[src/rtl/_bus32_arb.sv]
// Round-robin owner arbiter for the shared 32-bit tri-state bus.
// Grants one source at a time and inserts dead cycles between owners.
module _bus32_arb #(
  parameter int N        = 8,
  parameter int DEAD     = 1,
  parameter int MAX_HOLD = 0
)(
  input  logic                 clk,
  input  logic                 rst,
  input  logic [N-1:0]         req,
  output logic [N-1:0]         gnt,
  output logic [N-1:0]         g,
  output logic [$clog2(N)-1:0] owner,
  output logic                 busy,
  output logic                 timeout
);

  localparam int  PW    = $clog2(N);
  localparam int  DW    = (DEAD > 1) ? $clog2(DEAD) : 1;
  localparam int  HW    = (MAX_HOLD > 1) ? $clog2(MAX_HOLD) : 1;
  localparam bit  FORCE = (MAX_HOLD > 0);
  localparam logic [HW-1:0] HOLD_LAST = HW'(FORCE ? MAX_HOLD - 1 : 0);

  typedef enum logic [1:0] {IDLE, GRANT, TURN} state_t;

  state_t          state, state_n;
  logic [N-1:0]    gnt_n;
  logic [PW-1:0]   owner_n, ptr, ptr_n;
  logic [HW-1:0]   hold, hold_n;
  logic [DW-1:0]   dead, dead_n;
  logic            timeout_n;

  logic            pick_vld;
  logic [PW-1:0]   pick, idx;

  // First requester strictly after the last winner, wrapping around.
  always_comb begin
    pick_vld = 1'b0;
    pick     = '0;
    idx      = '0;
    for (int i = 1; i <= N; i++) begin
      idx = PW'((int'(ptr) + i) % N);
      if (!pick_vld && req[idx]) begin
        pick_vld = 1'b1;
        pick     = idx;
      end
    end
  end

  always_comb begin
    state_n   = state;
    gnt_n     = gnt;
    owner_n   = owner;
    ptr_n     = ptr;
    hold_n    = hold;
    dead_n    = dead;
    timeout_n = 1'b0;
    case (state)
      IDLE: begin
        if (pick_vld) begin
          gnt_n       = '0;
          gnt_n[pick] = 1'b1;
          owner_n     = pick;
          ptr_n       = pick;
          hold_n      = '0;
          state_n     = GRANT;
        end
      end
      GRANT: begin
        // Forced release wins even if the owner dropped its request this edge.
        if ((FORCE && hold == HOLD_LAST) || !req[owner]) begin
          gnt_n     = '0;
          owner_n   = '0;
          dead_n    = DW'(DEAD - 1);
          timeout_n = FORCE && (hold == HOLD_LAST);
          state_n   = TURN;
        end else begin
          hold_n = hold + HW'(1);
        end
      end
      TURN: begin
        if (dead != '0) begin
          dead_n = dead - DW'(1);
        end else if (pick_vld) begin
          gnt_n       = '0;
          gnt_n[pick] = 1'b1;
          owner_n     = pick;
          ptr_n       = pick;
          hold_n      = '0;
          state_n     = GRANT;
        end else begin
          state_n = IDLE;
        end
      end
      default: state_n = IDLE;
    endcase
  end

  always_ff @(posedge clk) begin
    if (rst) begin
      state   <= IDLE;
      gnt     <= '0;
      owner   <= '0;
      ptr     <= PW'(N - 1);
      hold    <= '0;
      dead    <= '0;
      timeout <= 1'b0;
    end else begin
      state   <= state_n;
      gnt     <= gnt_n;
      owner   <= owner_n;
      ptr     <= ptr_n;
      hold    <= hold_n;
      dead    <= dead_n;
      timeout <= timeout_n;
    end
  end

  assign g    = ~gnt;
  assign busy = |gnt;

endmodule

[config.mk]
export PLATFORM = ihp-sg13g2
export DESIGN_NAME = _bus32_arb
export DESIGN_NICKNAME = d
export VERILOG_FILES = /design/src/rtl/_bus32_arb.sv
export SDC_FILE = /design/constraint.sdc
export NUM_CORES = 1
export LEC_CHECK = 0
export BUFFER_PORTS_ARGS = -buffer_cell sg13g2_buf_1
export CORE_MARGIN = 25
export CORE_UTILIZATION = 25
export DETAILED_ROUTE_END_ITERATION = 12
export PLACE_DENSITY = 0.47
export SETUP_SLACK_MARGIN = 0.5
export SLEW_MARGIN = 10
export SYNTH_ARGS = -nofsm -noshare
export SYNTH_HDL_FRONTEND = slang
export SYNTH_SLANG_ARGS = --single-unit
[constraint.sdc]
create_clock -name clk -period 1.98 [get_ports clk]
set_input_delay 0.198 -clock clk [delete_from_list [all_inputs] [get_ports clk]]
set_output_delay 0.198 -clock clk [all_outputs]
set_load 0.01 [all_outputs]
# Word level (Yosys, flattened, before mapping)
# Cells that the tools add are included.
[word_totals]
output_inout_bits = 21
ff_bits = 17
inputBits = 10
word_cells = 110
[op_classes]
order_cmp = 11
n_reduce_logical = 24
n_addsub = 9
n_eq_ne = 5
bitwise = 1
muxes = 55
[ops]
columns = ["operator", "count"]
rows = [
  ["$lt 3x4->1 const B", 10],
  ["$mux 3", 13],
  ["$bmux 1 s3", 9],
  ["$mux 8", 3],
  ["$pmux 8 s3", 1],
  ["$mux 1", 21],
  ["$add 3x3->3 const B", 4],
  ["$pmux 3 s3", 1],
  ["$logic_and 1x1->1", 8],
  ["$not 8->8", 1],
  ["$reduce_or 8->1", 1],
  ["$logic_not 1->1", 7],
  ["$add 3x1->3 const B", 2],
  ["$add 3x2->3 const B", 2],
  ["$mux 2", 3],
  ["$ne 2x2->1 const B", 3],
  ["$pmux 2 s3", 1],
  ["$pmux 3 s2", 1],
  ["$reduce_and 3->1", 2],
  ["$reduce_and 2->1", 2],
  ["$reduce_bool 2->1", 2],
  ["$demux 1 s3", 1],
  ["$ge 3x1->1 const B", 1],
  ["$reduce_bool 3->1", 1],
  ["other kinds (5)", 5],
]

# Longest topological paths before layout
# Gate-level depths: netlist (run 1).
[depth]
depth_word = 32
ltp_mapped = 12
ltp_nobuf = 8

# Worst setup path after synthesis (run 1)
# No wires, ideal clock.
[synth_timing]
kind = "flip-flop to flip-flop"
startpoint = "register ptr[0]"
endpoint = "register gnt[5]"
t_arrival_ns = 1.424
setup_ns = 0.129
path_stages_with_launch = 12
required_time_ns = 1.851
period_less_slack_ns = 1.553
path_buffers = 3
setup_slack_ns = 0.427
path_cell_list = "dfrbpq_1 > buf_16 > buf_16 > buf_16 > nand2_2 > xnor2_1 > mux2_2 > nor2_1 > a22oi_1 > a22oi_1 > nand3b_1 > o21ai_1"
[synth_via]
elab_chain_cells = 32
word_cells_on_any_way = 62
classes_between = "8 x add/sub; 2 x order compare; 37 x mux; 15 x reduce/logical"
[synth_rtl]
columns = ["element", "line_no", "rtl"]
rows = [
  ["start, declared", "28", "logic [PW-1:0] owner_n, ptr, ptr_n;"],
  ["start signal, assigned", "104", "ptr <= PW'(N - 1);"],
  ["start signal, assigned", "112", "ptr <= ptr_n;"],
  ["$add 3x1->3", "42", "idx = PW'((int'(ptr) + i) % N);"],
  ["$bmux 1 s3", "43", "if (!pick_vld && req[idx]) begin"],
  ["$mux 1 (implied by the code)", "43", ""],
  ["$mux 1", "43", ""],
  ["$logic_not 1->1", "43", ""],
  ["$logic_and 1x1->1", "43", ""],
  ["$mux 1", "43", ""],
  ["$logic_not 1->1", "43", ""],
  ["(+16 left out)", "--", ""],
  ["$mux 3", "43", ""],
  ["$lt 3x4->1 (implied by the code) or $ge 3x1->1 (tied branches)", "62, 86", ""],
  ["$logic_and 1x1->1 (implied by the code)", "62, 86", ""],
  ["$mux 1 (implied by the code)", "62, 86", ""],
  ["$demux 1 s3", "62, 86", ""],
  ["$mux 8 (*)", "60, 84", ""],
  ["$mux 8", "82", "if (dead != '0) begin"],
  ["$pmux 8 s3 (*)", "58", "case (state)"],
  ["end signal, assigned", "110", "gnt <= gnt_n;"],
  ["end, declared", "11", "output logic [N-1:0] gnt,"],
]
# Mark *: on every way between the ends. The rest lies on a longest branch, timed or not. The select of a mux whose other input is x is not followed.
# A chain may end at the register's enable or synchronous reset.

# Worst setup path after layout (run 1)
[layout_timing]
startpoint = "register ptr[0]"
endpoint = "register gnt[0]"
# Same word-level chain as after synthesis.

==> results.json, run 1 <==
{
  "status": "complete, no violations",
  "drive_above_1_share": 0.2020,
  "post-route-cell-area_um2": 3790,
  "antenna_found_initial": 0,
  "yosysWarnings": 1,
  "endpoint_kind": "flop",
  "max_freq_ghz": 0.5860,
  "synth-seq-cells": 16,
  "setup_viol_count_final": 0,
  "avgSynthCellArea_um2": 14.86,
  "drt_iter0_drc": 94,
  "vias": 1784,
  "rsz0062_at_grt": "true",
  "vias_per_cell": 6.007,
  "dpl_cell_area_um2": 3215,
  "wire_per_inst_um": 24.30,
  "wirelength_mm": 7.218,
  "cts_hold_buf": 0,
  "grt_pass1_vias": 1753,
  "seq_power_share": 0.249,
  "cts.clk_slew.worst_paths_ps": 40,
  "p_clk_frac": 0.070,
  "ys_seq_area_frac": 0.2679,
  "max_slew_margin": 0.9243,
  "root_buffer": "buf_4",
  "start_util": 0.2572,
  "netlist_instances": 197,
  "finalMaxSlewViolations": 0,
  "final_cells": 297,
  "fin_crit_ps": 1706,
  "fin_util": 0.3331,
  "io_pins": 31,
  "synth_cell_types": 36,
  "crit_path_start_kind": "flop",
  "setup_tns_ps": 0,
  "crit_arrival_ps": 1760,
  "cap_violations": 0,
  "hold_viol_final": 0,
  "drc": 0,
  "leakage_nw": 485.0,
  "die_y_um": 158.2,
  "critPathMaxFanout": 8,
  "register_area_um2": 787.5,
  "grt.total_usage": 0.03869,
  "synth_flop_cell": "dfrbpq_1",
  "p_sw_frac": 0.4013,
  "irDropWorstVdd_uv": 3720,
  "comb_power_share": 0.681,
  "hpwl_mm": 5.261,
  "clk_latency_ps": 180,
  "cts_tree": "built",
  "final_nets": 306,
  "cts_htree_levels": 2,
  "dieArea_um2": 25030,
  "fp-row-count": 28,
  "globalRouteOverflowTotal": 0,
  "min_path_type": "primary input to flop",
  "diodes": 0,
  "multiInputGateArea_um2": 1950,
  "core-area_um2": 11380,
  "gp_congestion": 0.4632,
  "grt_pass1_wl_mm": 11.10,
  "dr.pass1.iters": 4,
  "cp.required_ps": 2030,
  "worst_pin_slew_ps": 189.7,
  "worstSetupPathType": "flop to flop",
  "clock_skew_ps": 5.337,
  "ant_nets": 0,
  "syn_area_um2": 2927,
  "power.switching_w": 0.001092,
  "n_fill_cell": 795,
  "period_share": 0.8618,
  "clock_path_buffers": 2,
  "area_growth_pct": 29.51,
  "drv_fanout": 0,
  "grt_max_degree": 9,
  "dpl.cell_count": 251,
  "port_buffers": 29,
  "power_density_nw_per_um2": 718.0,
  "clock_sinks": 16,
  "numCtsBuffers": 5,
  "chipWidth_um": 158.2,
  "p_int_w": 0.001629,
  "tap_cells": 0
}
-- kinds of logic (layout without fill, tap and decap cells) --
| group | Yosys count | after routing | synth area share |
|---|---|---|---|
| simple gates | 87 | 87 | 0.2722 |
| compound gates | 42 | 42 | 0.1481 |
| mux | 25 | 25 | 0.1978 |
| buf+inv | 23 | 108 | 0.09921 |
| flops | 16 | 16 | 0.2679 |
| other cells | 2 | 17 | 0.004960 |
| xor+xnor | 2 | 2 | 0.009921 |
-- stage by stage --
| stage | power, W | hold slack (ps) | worst slack, ps |
|---|---|---|---|
| after CTS | 0.002572 | 212.8 | 306.6 |
| final | 0.002721 | 242.6 | 273.5 |
| after detailed placement | 0.002154 | 303.2 | 173.5 |
| after floorplan | 0.001821 | 250.7 | 458.0 |
| after global placement | 0.002176 | 302.6 | 139.3 |
| after global routing | 0.002941 | 237.7 | 152.2 |
-- final cells by class --
cell class,count,share of cell area
multi-input cells,156,0.5146
clock buffers,8,0.02489
tie cells,17,0.03255
inverters,15,0.02202
flip-flops and latches,16,0.2078
repair buffers,85,0.1982
-- flip-flops by register name, indices dropped and copies added, names as in the netlist --
register	flops
gnt	8
owner	3
state	2
ptr	3
-- power groups by stage --
stage          registers (W)  clock network [W]  logic, W
2_1_floorplan       0.000678                  0   0.00114
3_3_place_gp        0.000689                  0   0.00149
3_5_place_dp        0.000690                  0   0.00146
4_1_cts             0.000681           0.000196   0.00170
5_1_grt             0.000694           0.000215   0.00203
6_report            0.000677           0.000190   0.00185
-- path summary, 6_finish.rpt --
path	from	endpoint	slack [ps]	cells past startpoint
worst max-delay path	ptr[0]$_SDFFE_PP1P_	gnt[0]$_SDFFE_PP0P_	270	15
worst max register to register	ptr[0]$_SDFFE_PP1P_	gnt[0]$_SDFFE_PP0P_	270	15
worst min register to register	gnt[1]$_SDFFE_PP0P_	gnt[1]$_SDFFE_PP0P_	310	2
worst min-delay path	rst	owner[2]$_SDFFE_PP0P_	240	2
-- critical path, stage by stage (launching register included) --
cell and delay, ps:
dfrbpq_2 210, buf_8 100, buf_16 70, and2_1 60, a22oi_1 120, buf_1 100, nand4_1 90, buf_2 120
buf_2 80, nor3_2 70, a21oi_2 100, nor3_2 160, buf_1 110, buf_1 80, nand2_1 50, o21ai_1 40
-- what timing repair did --
action                     4_1_cts  5_1_grt
setup buffers                   23       15
setup endpoints to repair       15       15
resized for setup               25       15
pin swaps                       24       22
-- cell usage in the layout, fill, tap and decap left out, types with 4 or more instances in the layout --
cell and n:
buf_2 13, tiehi 16, mux2_1 11, nor2_1 9, nor3_1 4, dfrbpq_1 14, mux4_1 6, mux2_2 8
a22oi_1 9, nor3_2 6, nand2_2 4, buf_8 4, nor2_2 6, o21ai_1 17, nand2_1 15, a21o_1 4
a21oi_1 6, nand3_1 6, buf_1 69, inv_1 14, buf_4 6, nor2b_1 8, and2_1 8
-- Yosys cell counts, types with 2 or more instances --
cell	n	area, um2
dfrbpq_1	16	783.8
nand4_1	2	21.77
or4_1	2	29.03
nand3_1	6	54.43
and2_1	9	81.65
nand2_1	18	130.6
mux4_1	6	228.6
buf_8	2	47.17
and4_1	2	29.03
nor4_1	3	32.66
nor3_1	9	81.65
a221oi_1	3	43.55
o21ai_1	17	154.2
a21oi_1	8	72.58
inv_1	14	76.20
buf_1	2	14.52
nand3b_1	3	38.10
a21o_1	4	50.80
nor2b_1	9	81.65
mux2_1	16	290.3
mux2_2	3	59.88
nand2b_1	4	36.29
buf_16	3	136.1
nor2_1	15	108.9
xnor2_1	2	29.03
a22oi_1	9	97.64
-- metal layers --
| layer | global-route usage | up-vias | wire length [um] |
|---|---|---|---|
| Metal1 | - | 906 | - |
| Metal2 | 0.1007 | 824 | 3989 |
| Metal3 | 0.05621 | 54 | 2877 |
| Metal4 | 0.003530 | 0 | 351 |
| Metal5 | 0 | - | 0 |
Power figures use the tool's default switching activity.
==> run 2: changes to the inputs <==
--- a/config.mk
+++ b/config.mk
@@ -5,6 +5,7 @@
 export SDC_FILE = /design/constraint.sdc
 export NUM_CORES = 1
 export LEC_CHECK = 0
+export ABC_AREA = 1
 export BUFFER_PORTS_ARGS = -buffer_cell sg13g2_buf_1
 export CORE_MARGIN = 25
 export CORE_UTILIZATION = 25
==> run 2 against run 1 <==
  * First-iteration DRC count down 27%
  * Highest routed layer unchanged
  * Core utilization up 4.2 points
  * Final cell count up 16%
  * Non-clock buffer count up 10
  * Synthesized area down 9.6%
  * Worst hold slack worse by 21 ps
  * Via count up 0.50%
  * Register-to-register slack worse by 140 ps
  * Largest cell class unchanged
==> results.json, run 2 <==
{
  "drc": 0,
  "cp.required_ps": 2040,
  "die_y_um": 152.9,
  "path_cells": "buf_8 -> xnor2_1 -> buf_2 -> nand2_2 -> nand3_1 -> buf_1 -> buf_1 -> buf_1 -> buf_1 -> buf_1 -> nand2b_1 -> nand3_1 -> a21oi_2 -> inv_2 -> nor3_2 -> nand2_2 -> a21oi_2",
  "antenna_found_initial": 0,
  "largest_reg_flops": 8,
  "netlist_top_cells_count": "78 x nand2_1, 30 x inv_1, 24 x nand3_1",
  "min_path_type": "primary input to flop",
  "tap_cells": 0,
  "endpoint_kind": "flop",
  "area_growth_pct": 42.46,
  "drt_iter0_drc": 69,
  "vias_per_cell": 5.197,
  "globalRouteOverflowTotal": 0,
  "wirelength_mm": 6.962,
  "wire_per_inst_um": 20.18,
  "grt.total_usage": 0.03871,
  "gp_congestion": 0.4816,
  "worst_pin_slew_ps": 209.9,
  "cp_slowest_stage_delay_ps": 250,
  "finalMaxSlewViolations": 0,
  "clock_sinks": 16,
  "crit_cells": 17,
  "syn_area_um2": 2645,
  "dpl_cell_area_um2": 2954,
  "cp.buffers_inverters": 8,
  "yosysTopAreaCell": "dfrbpq_1",
  "max_freq_ghz": 0.5405,
  "period_share": 0.9345,
  "clock_skew_ps": 1.853,
  "ff2ff_setup_slack_ps": 130,
  "io_pins": 31,
  "drive_above_1_share": 0.2638,
  "final_nets": 357,
  "start_util": 0.2633,
  "cts_hold_buf": 0,
  "r2r_cells": 17,
  "worstSetupPathType": "flop to flop",
  "numCtsBuffers": 5,
  "wl_metal2_mm": 3.955,
  "port_buffers": 29,
  "wl_metal3_mm": 2.618,
  "core-area_um2": 10050,
  "rr_endpoint": "gnt[0]$_SDFFE_PP0P_",
  "vias": 1793,
  "cap_violations": 0,
  "netlist_instances": 237,
  "critPathTopFamily": "buffers and inverters",
  "hold_viol_final": 0,
  "synth_flop_cell": "dfrbpq_1",
  "diodes": 0,
  "r2r_start": "ptr[0]$_SDFFE_PP1P_",
  "crit_arrival_ps": 1920,
  "clk_latency_ps": 190,
  "layout_commonest_cell": "buf_1",
  "rsz0062_at_grt": "true",
  "dpl.cell_count": 285,
  "setup_viol_count_final": 0,
  "final_cells": 345,
  "yosysMostFrequentCell": "nand2_1",
  "chipWidth_um": 152.9,
  "fp-row-count": 26,
  "post-route-cell-area_um2": 3769,
  "status": "complete, no violations",
  "drv_fanout": 0,
  "layout_common_cells": "74 x buf_1, 49 x nand2_1, 33 x nand2_2",
  "critPathSlowestCell": "dfrbpq_2",
  "fin_crit_ps": 1850,
  "root_buffer": "buf_4",
  "crit_path_start_kind": "flop",
  "dieArea_um2": 23370,
  "synth_cell_types": 28,
  "min_to": "owner[2]$_SDFFE_PP0P_",
  "grt_pass1_vias": 1739,
  "critPathMaxFanout": 6,
  "grt_pass1_wl_mm": 10.45,
  "crit_top_cell": "buf_1",
  "avgSynthCellArea_um2": 11.16,
  "ys_seq_area_frac": 0.2963,
  "synthTopCellsByArea": "dfrbpq_1 30%, nand2_1 21%, nand3_1 8.2%",
  "yosysWarnings": 1,
  "cts_tree": "built",
  "netlist.area_leader.share": 0.2963,
  "max_slew_margin": 0.9163,
  "holdPathStages": 2,
  "synth-seq-cells": 16,
  "setup_tns_ps": 0,
  "dr_wl_metal4_um": 388,
  "dr.pass1.iters": 4,
  "ant_nets": 0,
  "regMostFlops": "gnt",
  "cts_htree_levels": 2,
  "hp-start": "rst",
  "grt_max_degree": 9,
  "clock_path_buffers": 2,
  "cts.clk_slew.worst_paths_ps": 40,
  "top_regs": "gnt (8), owner (3), ptr (3)",
  "hpwl_mm": 4.947
}
[run 2: cell count changes in the layout (fill, tap and decap cells not counted), moves of 9 or more]
cell and change:
o21ai_1 -11, nand2_1 +34, nand3_1 +18, inv_1 +11, a22oi_1 -9, nand2_2 +29
mux2_1 -11
[run 2: layout make-up]
class	count	area [um2]
clock buffers	5	72.58
fillers	700	6280
inverters	32	194.1
multi-input cells	180	1733
flip-flops and latches	16	787.5
tie cells	17	123.4
repair buffers	95	858.2
[run 2: kinds of logic (layout without fill, tap and decap cells)]
group | count (synthesis) | after routing | synth area share
AO/OA/AOI/OAI | 31 | 31 | 0.1104
XOR/XNOR | 5 | 5 | 0.02743
buffers and inverters | 39 | 132 | 0.1152
flip-flops | 16 | 16 | 0.2963
other | 2 | 17 | 0.005487
AND/OR/NAND/NOR | 144 | 144 | 0.4451
[run 2: metrics by stage]
step | setup slack [ps] | utilization | hold slack, ps
after CTS | 210.1 | 0.3409 | 218.0
final | 129.7 | 0.3750 | 222.0
after floorplan | 448.0 | - | 250.7
after global routing | -11.45 | 0.3750 | 229.0
after global placement | 77.13 | 0.2940 | 322.0
after detailed placement | 92.02 | 0.2940 | 323.2
[run 2: timing repair]
action                                  4_1_cts  5_1_grt
endpoints found under the hold margin         0        0
pin swaps                                    21       31
setup buffers                                31       24
gates resized for setup                      31       40
endpoints found under the setup margin       15       15
[run 2: how the worst max path moves through the flow]
| stage | start | end | slack, ps |
|---|---|---|---|
| global route | ptr[0]$_SDFFE_PP1P_ | ptr[0]$_SDFFE_PP1P_ | -10 |
| detailed placement | ptr[0]$_SDFFE_PP1P_ | owner[0]$_SDFFE_PP0P_ | 90 |
| CTS | ptr[0]$_SDFFE_PP1P_ | gnt[5]$_SDFFE_PP0P_ | 210 |
| floorplan | ptr[1]$_SDFFE_PP1P_ | gnt[1]$_SDFFE_PP0P_ | 450 |
| global placement | ptr[1]$_SDFFE_PP1P_ | gnt[3]$_SDFFE_PP0P_ | 80 |
| finish | ptr[0]$_SDFFE_PP1P_ | gnt[0]$_SDFFE_PP0P_ | 130 |
[run 2: layer usage]
metal,GRT usage,up-vias,part of all wire
Metal1,-,961,-
Metal5,0,-,0
Metal4,0,0,0.056
Metal3,0.05532,66,0.38
Metal2,0.1053,766,0.57
[run 2: worst register-to-register path, stage delays in order, from the launching register on]
cell and delay (ps):
dfrbpq_2 250, buf_8 110, xnor2_1 120, buf_2 120
nand2_2 60, nand3_1 90, buf_1 100, buf_1 70
buf_1 60, buf_1 60, buf_1 60, nand2b_1 80
nand3_1 100, a21oi_2 120, inv_2 60, nor3_2 130
nand2_2 80, a21oi_2 60
Power of run 2 is left out: the tool's default activity adds up to more than one toggle a clock period on the data nets, which glitch-free logic cannot reach.
